**config.mk**
```make
export PLATFORM = ihp-sg13g2
export DESIGN_NAME = seq_mult32_flat
export DESIGN_NICKNAME = d
export VERILOG_FILES = /design/src/rtl/seq_mult32_if.sv /design/src/rtl/seq_mult32.sv /design/src/flat_wrapper.sv
export SDC_FILE = /design/constraint.sdc
export NUM_CORES = 1
export LEC_CHECK = 0
export BUFFER_PORTS_ARGS = -buffer_cell sg13g2_buf_2
export CAP_MARGIN = 20
export CORE_MARGIN = 24
export CORE_UTILIZATION = 30
export CTS_CLUSTER_DIAMETER = 150
export DETAILED_ROUTE_END_ITERATION = 6
export GPL_TIMING_DRIVEN = 0
export SLEW_MARGIN = 0
export SYNTH_ARGS = -nofsm -noshare
export SYNTH_HDL_FRONTEND = slang
export SYNTH_SLANG_ARGS = --single-unit
```
**constraint.sdc**
```tcl
create_clock -name clk -period 1.9 [get_ports clk]
set_input_delay 0.38 -clock clk [delete_from_list [all_inputs] [get_ports clk]]
set_output_delay 0.38 -clock clk [all_outputs]
set_load 0.05 [all_outputs]
```
**src/rtl/seq_mult32_if.sv**
```systemverilog
`timescale 1ns/1ps
`default_nettype none
// ============================================================================
// Module   : seq_mult32_if
// Purpose  : Handshake and operand/result bundle between the controller that
//            issues multiplies and the sequential 32x32 multiplier.
// Signals  : start  - request a multiply (controller -> multiplier)
//            mcand  - 32-bit multiplicand
//            mplier - 32-bit multiplier
//            busy   - operation in progress (multiplier -> controller)
//            done   - one-cycle completion pulse
//            prod   - 64-bit registered product
// Modports : master (controller side), slave (multiplier side)
// Revision : 1.0 - initial release
// ============================================================================
interface seq_mult32_if;
  logic        start;
  logic [31:0] mcand;
  logic [31:0] mplier;
  logic        busy;
  logic        done;
  logic [63:0] prod;

  modport master (
    output start, mcand, mplier,
    input  busy, done, prod
  );

  modport slave (
    input  start, mcand, mplier,
    output busy, done, prod
  );
endinterface
`default_nettype wire

```
**src/rtl/seq_mult32.sv**
```systemverilog
`timescale 1ns/1ps
`default_nettype none
// ============================================================================
// Module   : seq_mult32
// Purpose  : Unsigned 32x32 -> 64-bit shift-add multiplier. One iteration per
//            cycle: the high half of the accumulator is added to the
//            multiplicand (when the current multiplier bit is set) and the
//            33-bit sum, carry included, is shifted back into the accumulator.
// Ports    : clk   - system clock, all state on rising edge
//            rst_n - asynchronous active-low reset
//            bus   - seq_mult32_if.slave (start/mcand/mplier in,
//                    busy/done/prod out)
// Params   : ITER  - number of shift-add iterations (equal to operand width)
// Macros   : ZERO_SKIP_EN - when defined, a start with a zero operand jumps
//            straight to the completion cycle with a zero product.
// Revision : 1.0 - initial release
// ============================================================================
module seq_mult32 #(
  parameter int ITER = 32
) (
  input  wire logic   clk,
  input  wire logic   rst_n,
  seq_mult32_if.slave bus
);

  localparam int                 c_cnt_w   = $clog2(ITER);
  localparam logic [c_cnt_w-1:0] c_last    = c_cnt_w'(ITER - 1);

  localparam logic [1:0]         c_st_idle = 2'd0;
  localparam logic [1:0]         c_st_run  = 2'd1;
  localparam logic [1:0]         c_st_done = 2'd2;

  logic [1:0]         r_state;
  logic [1:0]         w_state_nxt;
  logic [c_cnt_w-1:0] r_cnt;
  logic [31:0]        r_mcand;
  logic [63:0]        r_acc;
  logic [63:0]        r_prod;

  logic               w_accept;
  logic               w_skip;
  logic               w_last;
  logic [32:0]        w_sum;
  logic [63:0]        w_acc_nxt;
  logic               w_busy;
  logic               w_done;

  // A new operation may be taken in IDLE and in the DONE cycle (back-to-back).
  assign w_accept = bus.start && (r_state != c_st_run);
  assign w_last   = (r_cnt == c_last);

`ifdef ZERO_SKIP_EN
  assign w_skip = w_accept && ((bus.mcand == 32'd0) || (bus.mplier == 32'd0));
`else
  assign w_skip = 1'b0;
`endif

  // Carry-out is kept as bit 32 so the shifted result stays exact.
  assign w_sum     = r_acc[0] ? ({1'b0, r_acc[63:32]} + {1'b0, r_mcand})
                              :  {1'b0, r_acc[63:32]};
  assign w_acc_nxt = {w_sum, r_acc[31:1]};

  // State register
  always_ff @(posedge clk or negedge rst_n) begin
    if (!rst_n) begin
      r_state <= c_st_idle;
    end else begin
      r_state <= w_state_nxt;
    end
  end

  // Next-state logic
  always_comb begin
    w_state_nxt = r_state;
    case (r_state)
      c_st_idle, c_st_done: begin
        if (w_skip) begin
          w_state_nxt = c_st_done;
        end else if (w_accept) begin
          w_state_nxt = c_st_run;
        end else begin
          w_state_nxt = c_st_idle;
        end
      end
      c_st_run: begin
        if (w_last) begin
          w_state_nxt = c_st_done;
        end
      end
      default: w_state_nxt = c_st_idle;
    endcase
  end

  // Output decode: busy/done are direct decodes of the registered state.
  always_comb begin
    w_busy = 1'b0;
    w_done = 1'b0;
    case (r_state)
      c_st_run:  w_busy = 1'b1;
      c_st_done: w_done = 1'b1;
      default: begin
        w_busy = 1'b0;
        w_done = 1'b0;
      end
    endcase
  end

  // Datapath: operand capture, iteration, result commit
  always_ff @(posedge clk or negedge rst_n) begin
    if (!rst_n) begin
      r_cnt   <= '0;
      r_mcand <= 32'd0;
      r_acc   <= 64'd0;
      r_prod  <= 64'd0;
    end else if (w_skip) begin
      r_prod  <= 64'd0;
    end else if (w_accept) begin
      r_mcand <= bus.mcand;
      r_acc   <= {32'd0, bus.mplier};
      r_cnt   <= '0;
    end else if (r_state == c_st_run) begin
      r_acc   <= w_acc_nxt;
      r_cnt   <= r_cnt + 1'b1;
      if (w_last) begin
        r_prod <= w_acc_nxt;
      end
    end
  end

  assign bus.busy = w_busy;
  assign bus.done = w_done;
  assign bus.prod = r_prod;

endmodule
`default_nettype wire
```
**src/flat_wrapper.sv**
```systemverilog
// flat-port wrapper written by rule: the top's interface ports become plain ports
module seq_mult32_flat 
#(
  parameter int ITER = 32
)
  (clk, rst_n, bus_start, bus_mcand, bus_mplier, bus_busy, bus_done, bus_prod);
  seq_mult32_if bus_i ();
  input  wire logic clk;
  input  wire logic rst_n;
  input wire logic [$bits(bus_i.start)-1:0] bus_start;
  input wire logic [$bits(bus_i.mcand)-1:0] bus_mcand;
  input wire logic [$bits(bus_i.mplier)-1:0] bus_mplier;
  output wire logic [$bits(bus_i.busy)-1:0] bus_busy;
  output wire logic [$bits(bus_i.done)-1:0] bus_done;
  output wire logic [$bits(bus_i.prod)-1:0] bus_prod;
  assign bus_i.start = bus_start;
  assign bus_i.mcand = bus_mcand;
  assign bus_i.mplier = bus_mplier;
  assign bus_busy = bus_i.busy;
  assign bus_done = bus_i.done;
  assign bus_prod = bus_i.prod;
  seq_mult32 #(.ITER(ITER)) u_core (.clk(clk), .rst_n(rst_n), .bus(bus_i));
endmodule
```
**ihp-sg13g2_excerpts/config.mk**
```make
# From ihp-sg13g2/config.mk (excerpt)
# A value set with ?= is a default, which the design's own settings replace.
export DONT_USE_CELLS += \
sg13g2_lgcp_1 \
sg13g2_sighold \
sg13g2_slgcp_1 \
sg13g2_dfrbp_2
export MIN_ROUTING_LAYER    ?= Metal2
export MAX_ROUTING_LAYER    ?= Metal5
```
**ihp-sg13g2_excerpts/tech.lef**
```lef
# From ihp-sg13g2/lef/sg13g2_tech.lef (excerpt)
LAYER Metal1
  TYPE ROUTING ;
  DIRECTION HORIZONTAL ;
  PITCH 0.42 ;
  WIDTH 0.16 ;
END Metal1
LAYER Metal2
  TYPE ROUTING ;
  DIRECTION VERTICAL ;
  PITCH 0.48 ;
  WIDTH 0.20 ;
END Metal2
LAYER Metal3
  TYPE ROUTING ;
  DIRECTION HORIZONTAL ;
  PITCH 0.42 ;
  WIDTH 0.20 ;
END Metal3
LAYER Metal4
  TYPE ROUTING ;
  DIRECTION VERTICAL ;
  PITCH 0.48 ;
  WIDTH 0.20 ;
END Metal4
LAYER Metal5
  TYPE ROUTING ;
  DIRECTION HORIZONTAL ;
  PITCH 0.42 ;
  WIDTH 0.20 ;
END Metal5
# From ihp-sg13g2/lef/sg13g2_stdcell.lef (excerpt)
SITE CoreSite
  CLASS CORE ;
  SIZE 0.48 BY 3.78 ;
END CoreSite
```
**ihp-sg13g2_excerpts/setRC.tcl**
```tcl
# From ihp-sg13g2/setRC.tcl (excerpt)
# kohm/um and pF/um, for estimates until the routed wires are extracted.
set_layer_rc -layer Metal2 -resistance 2.53519E-03 -capacitance 1.69121E-04
set_layer_rc -layer Metal3 -resistance 1.54329E-03 -capacitance 1.82832E-04
set_layer_rc -layer Metal4 -resistance 6.31424E-04 -capacitance 1.66454E-04
set_layer_rc -layer Metal5 -resistance 6.84051E-04 -capacitance 8.57431E-05
set_wire_rc -signal -resistance 2.07259E-03 -capacitance 1.73072E-04
set_wire_rc -clock -resistance 2.48603E-03 -capacitance 1.44812E-04
```
**ihp-sg13g2_excerpts/cells.lib**
```liberty
/* Parts of the Liberty data used for synthesis and timing (excerpt, values as in the source). It
   holds, for a selection of cell families, the type with the most instances after synthesis of run
   1. It also covers part of the worst setup path after synthesis of run 1. Some of that path's arcs
   have their delay table, with only the index points near the path's slews and loads. Where several
   tables fit an arc's edges, the slowest sets its delay; tables that set no delay on this path are
   left out. Other cells, attributes and tables are omitted. */
/* ihp-sg13g2/lib/sg13g2_stdcell_typ_1p20V_25C.lib */
library (sg13g2_stdcell_typ_1p20V_25C) {
  delay_model : table_lookup;
  capacitive_load_unit (1,pf);
  leakage_power_unit : "1pW";
  time_unit : "1ns";
  voltage_unit : "1V";
  input_threshold_pct_fall : 50;
  input_threshold_pct_rise : 50;
  nom_temperature : 25;
  nom_voltage : 1.2;
  output_threshold_pct_fall : 50;
  output_threshold_pct_rise : 50;
  slew_lower_threshold_pct_fall : 20;
  slew_lower_threshold_pct_rise : 20;
  slew_upper_threshold_pct_fall : 80;
  slew_upper_threshold_pct_rise : 80;
  operating_conditions (sg13g2_stdcell_typ_1p20V_25C) {
    process : 1;
    temperature : 25;
    voltage : 1.2;
  }
  lu_table_template (TIMING_DELAY_7x7ds1) {
    variable_1 : input_net_transition;
    variable_2 : total_output_net_capacitance;
  }
  cell (sg13g2_a21oi_1) {
    area : 9.072;
    cell_leakage_power : 114.477;
    pin (Y) {
      direction : "output";
      function : "!((A1*A2)+B1)";
      max_capacitance : 0.3;
    }
    pin (A1) {
      direction : "input";
      capacitance : 0.00301392;
    }
    pin (A2) {
      direction : "input";
      capacitance : 0.00304949;
    }
    pin (B1) {
      direction : "input";
      capacitance : 0.00287829;
    }
  }
  cell (sg13g2_a221oi_1) {
    area : 14.5152;
    pin (Y) {
      direction : "output";
      function : "!((A1*A2)+(B1*B2)+C1)";
      max_capacitance : 0.3;
      timing () {
        related_pin : "B2";
        timing_sense : negative_unate;
        timing_type : combinational;
        when : "(A1 * !A2 * B1 * !C1)";
        cell_rise (TIMING_DELAY_7x7ds1) {
          index_1 ("0.0966, 0.174");
          index_2 ("0.001, 0.0234");
          values ( \
            "0.136267, 0.33759", \
            "0.157489, 0.364341" \
          );
        }
      }
    }
    pin (A1) {
      direction : "input";
      capacitance : 0.00296655;
    }
    pin (A2) {
      direction : "input";
      capacitance : 0.00300247;
    }
    pin (B1) {
      direction : "input";
      capacitance : 0.00292453;
    }
    pin (B2) {
      direction : "input";
      capacitance : 0.00302059;
    }
    pin (C1) {
      direction : "input";
      capacitance : 0.0028559;
    }
  }
  cell (sg13g2_and4_1) {
    area : 14.5152;
    pin (X) {
      direction : "output";
      function : "(A*B*C*D)";
      max_capacitance : 0.3;
      timing () {
        related_pin : "C";
        timing_sense : positive_unate;
        timing_type : combinational;
        cell_rise (TIMING_DELAY_7x7ds1) {
          index_1 ("0.0186, 0.0966");
          index_2 ("0.001, 0.0234");
          values ( \
            "0.135677, 0.218892", \
            "0.163985, 0.247489" \
          );
        }
      }
    }
    pin (A) {
      direction : "input";
      capacitance : 0.00236977;
    }
    pin (B) {
      direction : "input";
      capacitance : 0.00249579;
    }
    pin (C) {
      direction : "input";
      capacitance : 0.00249119;
    }
    pin (D) {
      direction : "input";
      capacitance : 0.00249915;
    }
  }
  cell (sg13g2_buf_4) {
    area : 14.5152;
    pin (X) {
      direction : "output";
      function : "A";
      max_capacitance : 1.2;
      timing () {
        related_pin : "A";
        timing_sense : positive_unate;
        timing_type : combinational;
        cell_fall (TIMING_DELAY_7x7ds1) {
          index_1 ("0.0186, 0.0966");
          index_2 ("0.001, 0.0936, 0.156");
          values ( \
            "0.0624446, 0.126646, 0.162059", \
            "0.0998451, 0.165055, 0.200625" \
          );
        }
      }
    }
    pin (A) {
      direction : "input";
      capacitance : 0.00370215;
    }
  }
  cell (sg13g2_dfrbpq_1) {
    area : 48.9888;
    cell_leakage_power : 510.516;
    pin (Q) {
      direction : "output";
      function : "IQ";
      max_capacitance : 0.3;
      timing () {
        related_pin : "CLK";
        timing_sense : non_unate;
        timing_type : rising_edge;
        cell_rise (TIMING_DELAY_7x7ds1) {
          index_1 ("0.0186, 0.0966");
          index_2 ("0.001, 0.0234, 0.039");
          values ( \
            "0.156312, 0.221556, 0.264872", \
            "0.193883, 0.259702, 0.303134" \
          );
        }
      }
    }
    pin (CLK) {
      direction : "input";
      capacitance : 0.00276968;
    }
    pin (D) {
      direction : "input";
      capacitance : 0.00141962;
    }
    pin (RESET_B) {
      direction : "input";
      capacitance : 0.00508666;
    }
    ff (IQ,IQN) {
      clear : "RESET_B'";
      clocked_on : "CLK";
      next_state : "D";
    }
  }
  cell (sg13g2_mux2_1) {
    area : 18.144;
    cell_leakage_power : 246.339;
    pin (X) {
      direction : "output";
      function : "(!S*A0)+(S*A1)";
      max_capacitance : 0.3;
      timing () {
        related_pin : "S";
        timing_sense : negative_unate;
        timing_type : combinational;
        when : "(A0 * !A1)";
        cell_fall (TIMING_DELAY_7x7ds1) {
          index_1 ("0.0186, 0.0966");
          index_2 ("0.001, 0.0234");
          values ( \
            "0.138607, 0.204684", \
            "0.171992, 0.237997" \
          );
        }
      }
    }
    pin (A0) {
      direction : "input";
      capacitance : 0.00278055;
    }
    pin (A1) {
      direction : "input";
      capacitance : 0.00288461;
    }
    pin (S) {
      direction : "input";
      capacitance : 0.00505031;
    }
  }
  cell (sg13g2_nand2_1) {
    area : 7.2576;
    cell_leakage_power : 81.2456;
    pin (Y) {
      direction : "output";
      function : "!(A*B)";
      max_capacitance : 0.3;
    }
    pin (A) {
      direction : "input";
      capacitance : 0.00288593;
    }
    pin (B) {
      direction : "input";
      capacitance : 0.00297812;
    }
  }
  cell (sg13g2_nand3_1) {
    area : 9.072;
    pin (Y) {
      direction : "output";
      function : "!(A*B*C)";
      max_capacitance : 0.3;
      timing () {
        related_pin : "C";
        timing_sense : negative_unate;
        timing_type : combinational;
        cell_fall (TIMING_DELAY_7x7ds1) {
          index_1 ("0.0186, 0.0966, 0.174");
          index_2 ("0.001, 0.0234, 0.039");
          values ( \
            "0.0571511, 0.192513, 0.285443", \
            "0.0828929, 0.223763, 0.317191", \
            "0.099889, 0.250183, 0.344842" \
          );
        }
      }
    }
    pin (A) {
      direction : "input";
      capacitance : 0.00287977;
    }
    pin (B) {
      direction : "input";
      capacitance : 0.00300949;
    }
    pin (C) {
      direction : "input";
      capacitance : 0.00297917;
    }
  }
  cell (sg13g2_o21ai_1) {
    area : 9.072;
    cell_leakage_power : 126.64;
    pin (Y) {
      direction : "output";
      function : "!((A1+A2)*B1)";
      max_capacitance : 0.3;
      timing () {
        related_pin : "A2";
        timing_sense : negative_unate;
        timing_type : combinational;
        cell_fall (TIMING_DELAY_7x7ds1) {
          index_1 ("0.0186, 0.0966");
          index_2 ("0.001, 0.0234");
          values ( \
            "0.0393224, 0.133673", \
            "0.0625656, 0.168741" \
          );
        }
      }
    }
    pin (A1) {
      direction : "input";
      capacitance : 0.00337155;
    }
    pin (A2) {
      direction : "input";
      capacitance : 0.0033406;
    }
    pin (B1) {
      direction : "input";
      capacitance : 0.00320963;
    }
  }
}
```
* Use of the excerpt's cells after synthesis of run 1 *
instances and area
  cell type         count  total area (um2)
  dfrbpq_1          167    8181.1
  o21ai_1           129    1170.3
  nand2_1           128    929.0
  mux2_1            66     1197.5
  a21oi_1           56     508.0
  buf_4             21     304.8
  nand3_1           20     181.4
  a221oi_1          8      116.1
  and4_1            6      87.1
  other types (25)  360    3779.4
  total             961    16454.8

* Worst setup path after synthesis of run 1, arc by arc *
OpenSTA, ideal clock, no wires.

launch
  path type = reg2reg
  launch clock arrival = 0.0000 ns

arcs
  cell type  arc       transitions   input slew (ns)  fanout  load (pF)  cell delay (ns)  arrival at the output (ns)
  dfrbpq_1   CLK to Q  rise to rise  0.0000           1       0.0087     0.1698           0.1698
  buf_8      A to X    rise to rise  0.0467           6       0.0203     0.0771           0.2469
  or2_1      A to X    rise to rise  0.0250           2       0.0062     0.0747           0.3216
  nand3_1    C to Y    rise to fall  0.0361           3       0.0087     0.1101           0.4316
  nand4_1    B to Y    fall to rise  0.1021           1       0.0025     0.0665           0.4981
  and4_1     C to X    rise to rise  0.0461           1       0.0039     0.1563           0.6544
  buf_4      A to X    rise to rise  0.0426           5       0.0201     0.0994           0.7538
  o21ai_1    A2 to Y   rise to fall  0.0382           1       0.0036     0.0562           0.8100
  buf_4      A to X    fall to fall  0.0432           5       0.0174     0.0857           0.8957
  o21ai_1    A2 to Y   fall to rise  0.0291           2       0.0058     0.0968           0.9924
  nand3_1    A to Y    rise to fall  0.1030           4       0.0116     0.1412           1.1337
  a221oi_1   B2 to Y   fall to rise  0.1275           1       0.0023     0.1563           1.2900
  nand2b_1   A_N to Y  rise to rise  0.1051           1       0.0051     0.0998           1.3898
  mux2_1     S to X    rise to fall  0.0413           1       0.0050     0.1603           1.5501
  xor2_1     B to X    fall to fall  0.0413           2       0.0063     0.1046           1.6547
  o21ai_1    A2 to Y   fall to rise  0.0625           1       0.0014     0.0780           1.7326

at the end point
  data arrival time = 1.7326 ns
  required time = 1.7715 ns
  path slack = 0.0389 ns

==> results of run 1 <==
## registers in the layout, indices dropped and copies added (netlist names)
register / count
u_core.r_mcand: 32
u_core.r_cnt: 5
u_core.bus.prod: 64
u_core.r_state: 2
u_core.r_acc: 64
## synth_stat cells (21+ instances only)
| master | number |
|---|---|
| a21oi_1 | 56 |
| buf_1 | 53 |
| buf_4 | 21 |
| dfrbpq_1 | 167 |
| mux2_1 | 66 |
| nand2_1 | 128 |
| nand3b_1 | 38 |
| nor2_1 | 42 |
| nor2b_1 | 37 |
| o21ai_1 | 129 |
| xnor2_1 | 30 |
| xor2_1 | 30 |
## repair_timing
action | in CTS | in global routing
endpoints found under the setup margin | 31 | 47
pin swaps | 39 | 34
resized for setup | 34 | 40
setup buffers | 37 | 45
## cells by family (layout without fill, tap and decap cells)
group	Yosys count	after routing	share of synthesized area, %
mux	67	67	7.40
compound gates	215	215	12.6
simple gates	341	341	18.4
xor+xnor	60	60	5.29
flops	167	167	49.7
buf+inv	111	427	6.59
## layout by cell type, fill, tap and decap left out, types with 30 or more instances in the layout
cell type | Yosys | routed
buf_8 | 6 | 45
nor2b_1 | 37 | 37
dfrbpq_1 | 167 | 153
nor2_1 | 42 | 40
buf_1 | 53 | 172
nand2_1 | 128 | 122
mux2_1 | 66 | 66
a21oi_1 | 56 | 46
buf_2 | 10 | 145
xor2_1 | 30 | 30
nand3b_1 | 38 | 38
xnor2_1 | 30 | 30
o21ai_1 | 129 | 129
## final timing paths
kind                                                    to  slack, ps  depth (start not counted)
min in group asynchronous     u_core.r_acc[45]$_DFFE_PN0P_        580                          3
max reg2reg                   u_core.r_acc[60]$_DFFE_PN0P_       -210                         14
min reg2reg                u_core.bus.prod[32]$_DFFE_PN0P_        280                          2
max                           u_core.r_acc[60]$_DFFE_PN0P_       -210                         14
min                          u_core.r_mcand[0]$_DFFE_PN0P_        200                          2
max in group asynchronous     u_core.r_acc[18]$_DFFE_PN0P_        490                          6
## layout make-up
class / count / area, um^2
repair buffers: 274 / 2410
multi-input cells: 683 / 7310
clock inverters: 7 / 38.1
plain buffers: 78 / 771
inverters: 19 / 103
flip-flops and latches: 167 / 8210
fillers: 3380 / 33600
clock buffers: 49 / 1500
## per-layer routing
layer   up-vias  track usage [%]  routed length (um)
Metal1     4028                -                   -
Metal2     3733             16.2               21100
Metal3      249             10.6               18200
Metal4        2            0.128                1570
Metal5        -                0                  18
## power breakdown
part / switching [uW] / internal, uW / total [uW]
registers: 661 / 7030 / 7690
logic: 4150 / 3110 / 7260
clock network: 1240 / 2510 / 3750
## stage by stage
stage | setup TNS (ps) | hold slack (ps)
2_1_floorplan | 0 | 270
3_3_place_gp | -133990 | 273
3_5_place_dp | -4740 | 275
4_1_cts | -5480 | 175
5_1_grt | -9100 | 156
6_report | -3300 | 204
==> results.md, run 1 <==
- Drt total wl: 40.8 mm
- Boundary pin count: 133
- Crit path from: u_core.r_mcand[7]$_DFFE_PN0P_
- Largest net degree at the start of global routing: 17
- Slowest CP cell: a221oi_1
- CP Buf/Inv Count: 2
- Area grow syn2layout: 23.6%
- Outcome: finished with violations
- Top cells by area, synth: dfrbpq_1, mux2_1, o21ai_1
- Die area: 79600 um^2
- Clk root buf: buf_8
- Syn nets: 1028
- Dpl cells: 1171
- CTS clk-pin slew, worst paths: 30 ps
- Syn avg cell area: 17.1 um^2
- All-layer global routing usage: 6.59%
- Final instance area: 20300 um^2
- Relative slew slack: 87.6%
- Area of the mapped netlist: 16500 um^2
- Share of cells above drive strength 1: 21.3%
- 1st-iter DRT viols: 399
- Final hold violation count: 0
- Layout Utilization: 37.7%
- CTS tree: built
- Min Tclk post-route: 2110 ps
- Total grt overflow: 0
- Via count: 8012
- Setup WS pre-CTS: -324 ps
- Worst Setup Path Type: flip-flop to flip-flop
- Max-fanout violation count: 1
- Cts hold-fix bufs: 0
- Max Buffers Root-to-Sink: 3
- Final GP Congestion: 0.507
- Synth cell types: 34
- Clk Latency, worst-skew pair: 380 ps
- Num CTS Buffers: 49
- Post-Place Cell Area: 18200 um^2
- DRT antenna net count: 0
- Fin cells: 1277
- Final max-slew violation count: 0
- Crit Path Max Fanout: 7
- Crit path max-delay family: simple AND/OR/NAND/NOR gates
- Vias in the first global route: 8133
- Synth Flop Type: dfrbpq_1
- Cell count after synthesis: 961
- Residual DRC count: 0
- Row Count: 61
- Via density: 6.27
- Hold Path Class: primary input to flip-flop
- Core Footprint: 53900 um^2
- Number of synthesized register bits: 167
- Failing checks: fanout limit, setup timing
- Critical Path Sink Type: flip-flop
- F_max: 473 MHz
- Initial antenna violation count: 0
- CP required: 2140 ps
- DR pass1 iterations: 5
- CP Cell Sequence: buf_4, a21o_1, a221oi_1, nor3_2, or3_2, a21oi_2, o21ai_1, buf_2, nand4_1, nand4_1, and4_1, nor4_2, xor2_1, o21ai_1
- Actual slew at the worst max-slew pin: 310 ps
- Final clock skew: 16.8 ps
- First-pass GRT wire length: 60.3 mm
- Pwr Density: 919 nW/um^2
- Final period util: 111%
- Reg-to-reg startpoint: u_core.r_mcand[7]$_DFFE_PN0P_
- Max IR drop VDD: 26.4 mV
- Largest area contributor in the netlist: dfrbpq_1
- Ys Warns: 1
- Max incr delay on CP: 220 ps
- Leakage: 2.23 uW
- # setup viols final: 30
- Initial Utilization: 30.5%
- Antenna Cells: 0
- H-Tree Level Count: 5
- Wire length per cell: 32.0 um
- RSZ-0062 raised after global routing: true
- Overall Power: 18700 uW
- Critical Path Start Type: flip-flop
- Die width: 282 um
- Nets@finish: 1339
- Top-area cell type share of the netlist area: 49.7%
- Worst Path Arrival: 2350 ps
- Clock sinks: 167
- Fin worst setup slack: -213 ps
- Tapcell count: 0
- Sequential share of the synthesized area: 49.7%
- Number of max-cap violations: 0
- Detail Placement HPWL: 30.8 mm
- Die Ht: 282 um
- Port Buffer Count: 131
- Worst hold path startpoint: bus_mcand[0]
No activity file was read; power rests on OpenSTA's default activity.
==> run 2: changes to the inputs <==
- clock period: 1.9 -> 2.1 ns (I/O delays scaled with it)
==> run 2 against run 1 <==
The run still ends with fanout limit, setup timing unresolved. Clock skew barely moved. Final cell count fell by 0.47%. Clock power fell by 9.3%. Power fell by 11%. Via count fell by 1.2%. Clock-buffer cell count did not move. Sequential power fell by 9.2%. Setup slack improved by 210 ps. Sequential share of layout area rose by 0.40 points. Hold slack improved by 39 ps. Critical endpoint is now u_core.bus.prod[60]$_DFFE_PN0P_. Highest routed layer unchanged.
==> results.md, run 2 (synthesis gave the netlist of run 1 again) <==
- Worst Setup Path Type: flip-flop to flip-flop
- DRT antenna net count: 0
- Filler Cell Count: 3388
- Area grow syn2layout: 22.4%
- Cell count of the worst reg-to-reg path: 13
- Critical Path Sink Type: flip-flop
- Max IR drop VDD: 16.1 mV
- Final hold violation count: 0
- Wire length per cell: 31.9 um
- Worst Path Arrival: 2340 ps
- Port Buffer Count: 131
- Number of max-cap violations: 0
- Post-Place Cell Area: 18200 um^2
- Hold Path Class: primary input to flip-flop
- Metal2 wire length: 21.3 mm
- Worst hold path startpoint: bus_mcand[0]
- Tapcell count: 0
- Commonest non-fill, non-tap cells in the layout: buf_1, dfrbpq_1, buf_2
- Most used cell, CP: nand4_1
- Final clock skew: 16.8 ps
- Row Count: 61
- Total grt overflow: 0
- Clk root buf: buf_8
- 1st-iter DRT viols: 463
- Relative slew slack: 88.1%
- Via count: 7917
- Slowest CP cell: dfrbpq_2
- Layout Utilization: 37.4%
- F_max: 475 MHz
- Failing checks: fanout limit, setup timing
- Boundary pin count: 133
- Critical Path Start Type: flip-flop
- Crit path to: u_core.bus.prod[60]$_DFFE_PN0P_
- Fin cells: 1271
- Final max-slew violation count: 0
- Setup WS pre-CTS: -124 ps
- WL Metal3: 18.1 mm
- CP Cell Sequence: or2_1, nand4_1, nand2b_2, nor2_2, a21oi_2, o21ai_1, nand4_1, nand4_1, buf_1, a21oi_1, nor4_2, xor2_1, o21ai_1
- Actual slew at the worst max-slew pin: 298 ps
- Initial antenna violation count: 0
- Residual DRC count: 0
- Clock sinks: 167
- Overall Power: 16700 uW
- DR pass1 iterations: 4
- Reg-to-reg startpoint: u_core.r_acc[41]$_DFFE_PN0P_
- Initial Utilization: 30.5%
- CP required: 2340 ps
- Reg2Reg Setup Slack: -4 ps
- Leakage: 2.24 uW
- Die width: 282 um
- Crit path from: u_core.r_acc[41]$_DFFE_PN0P_
- Antenna Cells: 0
- Die Ht: 282 um
- RSZ-0062 raised after global routing: true
- Drt total wl: 40.5 mm
- Clk Latency, worst-skew pair: 380 ps
- Final GP Congestion: 0.507
- Nets@finish: 1333
- Cts hold-fix bufs: 0
- Pwr Density: 829 nW/um^2
- # setup viols final: 2
- Vias in the first global route: 8032
- First-pass GRT wire length: 59.4 mm
- Via density: 6.23
- Crit Path Max Fanout: 5
- CTS clk-pin slew, worst paths: 30 ps
- Share of cells above drive strength 1: 19.9%
- Core Footprint: 53900 um^2
- Detail Placement HPWL: 30.8 mm
- All-layer global routing usage: 6.50%
- Outcome: finished with violations
- Largest net degree at the start of global routing: 17
- Final period util: 100%
- Num CTS Buffers: 49
- Fin worst setup slack: -4.46 ps
- Max-fanout violation count: 1
- Max Buffers Root-to-Sink: 3
- Most common cell after layout, fill and taps aside: buf_1
- Metal4 routed WL: 1.11 mm
- H-Tree Level Count: 5
- Final instance area: 20100 um^2
- R2r endpoint: u_core.bus.prod[60]$_DFFE_PN0P_
- Die area: 79600 um^2
- Min Tclk post-route: 2100 ps
- CTS tree: built
- Dpl cells: 1171
- Max incr delay on CP: 210 ps
-- run 2: worst min-delay path by stage --
stage	endpoint	cells past startpoint	slack [ps]
final	u_core.r_mcand[0]$_DFFE_PN0P_	2	240
after detailed placement	u_core.bus.prod[32]$_DFFE_PN0P_	2	270
after global placement	u_core.bus.prod[54]$_DFFE_PN0P_	2	270
after floorplan	u_core.r_acc[10]$_DFFE_PN0P_	2	270
after global routing	u_core.r_mcand[4]$_DFFE_PN0P_	2	200
after CTS	u_core.r_mcand[30]$_DFFE_PN0P_	2	210
-- run 2: repair_timing --
item                                    CTS  global route
gates resized for setup                  15            27
setup buffers                            18            46
endpoints found under the setup margin   15            35
pin swaps                                17            47
-- run 2: routing by layer --
| metal | vias to the layer above | global-route usage [%] | share of wire, % |
|---|---|---|---|
| Metal5 | - | 0 | 0.054 |
| Metal4 | 2 | 0 | 2.7 |
| Metal3 | 191 | 10.6 | 45 |
| Metal2 | 3705 | 16.0 | 53 |
| Metal1 | 4019 | - | - |
-- run 2: critical path: cells and delay by family, from the launching register on --
family / cells / cell delay [ps]
DFF: 1 / 210
xor gates and xnor gates: 1 / 190
buffers and inverters: 1 / 100
and+or+nand+nor: 7 / 1050
AOI/OAI and AO/OA: 4 / 420
-- run 2: cell type report --
| type | count | area, um^2 | area share (%) |
|---|---|---|---|
| clock buffer | 49 | 1500 | 7.47 |
| sequential | 167 | 8210 | 40.7 |
| buffer | 76 | 755 | 3.75 |
| timing repair buffer | 270 | 2280 | 11.3 |
| clock inverter | 7 | 38.1 | 0.189 |
| inverter | 19 | 103 | 0.513 |
| multi-input combinational | 683 | 7260 | 36.1 |
-- run 2: metrics by stage --
stage | hold WS, ps | TNS (ps)
final | 243 | -7.89
after global routing | 196 | -1750
after CTS | 215 | -142
after detailed placement | 275 | -684
after global placement | 273 | -103940
after floorplan | 270 | 0
-- run 2: where the power goes --
part | switching (uW) | internal [uW] | total [uW]
clock network | 1120 | 2270 | 3400
logic | 3660 | 2660 | 6330
registers | 619 | 6360 | 6980
==> run 3: changes to the inputs <==
- CORE_UTILIZATION: 30 -> 44
==> run 3 against run 2 <==
Clock-buffer cell count did not move. Wire length is 8.7% lower. Largest cell class unchanged. Die area fell by 27%. Clock power down 2%. Design area down 1.0%. The flow finishes with violations (fanout limit). Hold slack lost 5.4 ps. Clock skew down 11 ps. Setup slack better by 21 ps. Via count shrank 4.4%.
==> results.md, run 3 (synthesis gave the netlist of run 1 again) <==
- Outcome: finished with violations
- Failing checks: fanout limit
- Worst hold path startpoint: bus_mcand[6]
- Clk Latency, worst-skew pair: 370 ps
- Detail Placement HPWL: 28.4 mm
- Hold Path Class: primary input to flip-flop
- Min Tclk post-route: 2080 ps
- F_max: 480 MHz
- Leakage: 1.16 uW
- Max-fanout violation count: 1
- Die width: 241 um
- First-pass GRT wire length: 55.8 mm
- Cell count of the worst reg-to-reg path: 13
- Via count: 7566
- CTS clk-pin slew, worst paths: 30 ps
- Clk root buf: buf_8
- Final clock skew: 5.99 ps
- Worst Hold Endpoint: u_core.r_mcand[6]$_DFFE_PN0P_
- Die area: 58300 um^2
- All-layer global routing usage: 8.37%
- Final max-slew violation count: 0
- Via density: 6.08
- DRT antenna net count: 0
- Wire length per cell: 29.7 um
- Num CTS Buffers: 49
- Initial Utilization: 45.1%
- Initial antenna violation count: 0
- CTS tree: built
- Post-Place Cell Area: 18200 um^2
- H-Tree Level Count: 5
- Number of max-cap violations: 0
- Fin cells: 1244
- Residual DRC count: 0
- Critical Path Sink Type: flip-flop
- Core Footprint: 36500 um^2
- 1st-iter DRT viols: 377
- Critical Path Start Type: flip-flop
- Reg2Reg Setup Slack: 20 ps
- Worst Setup Path Type: flip-flop to flip-flop
- Final hold violation count: 0
- Clock sinks: 167
- Crit Path Max Fanout: 6
- RSZ-0062 raised after global routing: true
- Nets@finish: 1306
- R2r endpoint: u_core.bus.prod[60]$_DFFE_PN0P_
- Max Buffers Root-to-Sink: 3
- Boundary pin count: 133
- Port Buffer Count: 131
- Worst Path Arrival: 2330 ps
- CP required: 2340 ps
- Area grow syn2layout: 21.2%
- Cts hold-fix bufs: 0
- Final GP Congestion: 0.510
- Reg-to-reg startpoint: u_core.r_acc[44]$_DFFE_PN0P_
- Worst hold stages: 2
- Final period util: 99.2%
- Actual slew at the worst max-slew pin: 313 ps
- Die Ht: 241 um
- Relative slew slack: 87.5%
- Tapcell count: 0
- Pwr Density: 824 nW/um^2
- Row Count: 50
- Most common cell after layout, fill and taps aside: dfrbpq_1
- Max IR drop VDD: 7.92 mV
- DR pass1 iterations: 4
- Drt total wl: 37.0 mm
- Vias in the first global route: 7914
- Commonest non-fill, non-tap cells in the layout: dfrbpq_1, buf_2, buf_1
- Largest net degree at the start of global routing: 17
- Antenna Cells: 0
- Share of cells above drive strength 1: 20.3%
- Total grt overflow: 0
- Dpl cells: 1167
- # setup viols final: 0
- Final instance area: 19900 um^2
[run 3: cell count changes in the layout (fill, tap and decap cells not counted), sizes merged]
cell,change
buf,-27
[run 3: per-stage QoR]
step | power, uW | hold slack [ps] | util [%] | worst slack [ps] | setup TNS [ps]
floorplan | 11300 | 270 | - | 239 | 0
CTS | 16500 | 198 | 54.6 | -45.3 | -109
global route | 17300 | 201 | 54.7 | -100 | -840
finish | 16400 | 237 | 54.7 | 16.1 | 0
detailed placement | 12900 | 275 | 49.9 | -99.1 | -569
global placement | 12700 | 271 | 48.4 | -716 | -104610
[run 3: what timing repair did]
| item | 4_1_cts | 5_1_grt |
|---|---|---|
| setup buffers | 21 | 13 |
| endpoints found under the setup margin | 17 | 43 |
| pin swaps | 22 | 33 |
| gates cloned | 0 | 0 |
| resized for setup | 10 | 24 |
[run 3: worst max-delay path by stage]
stage                             startpoint                               to  slack, ps  cells past startpoint
2_1_floorplan   u_core.r_acc[34]$_DFFE_PN0P_     u_core.r_acc[51]$_DFFE_PN0P_        240                     15
3_3_place_gp                           rst_n   u_core.bus.prod[8]$_DFFE_PN0P_       -720                      1
3_5_place_dp    u_core.r_acc[36]$_DFFE_PN0P_  u_core.bus.prod[51]$_DFFE_PN0P_       -100                     15
4_1_cts        u_core.r_mcand[2]$_DFFE_PN0P_     u_core.r_acc[51]$_DFFE_PN0P_        -50                     15
5_1_grt         u_core.r_acc[44]$_DFFE_PN0P_     u_core.r_acc[61]$_DFFE_PN0P_       -100                     13
6_report        u_core.r_acc[44]$_DFFE_PN0P_  u_core.bus.prod[60]$_DFFE_PN0P_         20                     13
[run 3: report_power, final]
| group | switching [uW] | internal [uW] |
|---|---|---|
| Combinational | 3530 | 2600 |
| Sequential | 615 | 6360 |
| Clock | 1070 | 2270 |
[run 3: layout make-up]
cell class / instances / area, um^2
clock buffers: 49 / 1500
inverters: 19 / 103
clock inverters: 7 / 38.1
fillers: 2023 / 16500
repair buffers: 235 / 1970
multi-input cells: 683 / 7250
plain buffers: 84 / 878
flip-flops and latches: 167 / 8200
[run 3: routing by layer]
metal	wire, um	share of wire (%)	up-vias	track usage, %
Metal1	-	-	3955	-
Metal2	18800	51	3502	19.8
Metal3	17500	47	109	14.2
Metal4	756	2.0	0	0.0597
Metal5	0	0	-	0
[run 3: worst max-delay path: stages (launching register included)]
cell and delay (ps):
dfrbpq_1 270, xor2_1 160, nand4_1 190, buf_1 130
nor2_2 80, a21oi_2 90, o21ai_1 200, nand4_1 190
nand4_1 120, buf_1 100, a21oi_2 40, nor4_2 140
xor2_1 180, o21ai_1 80
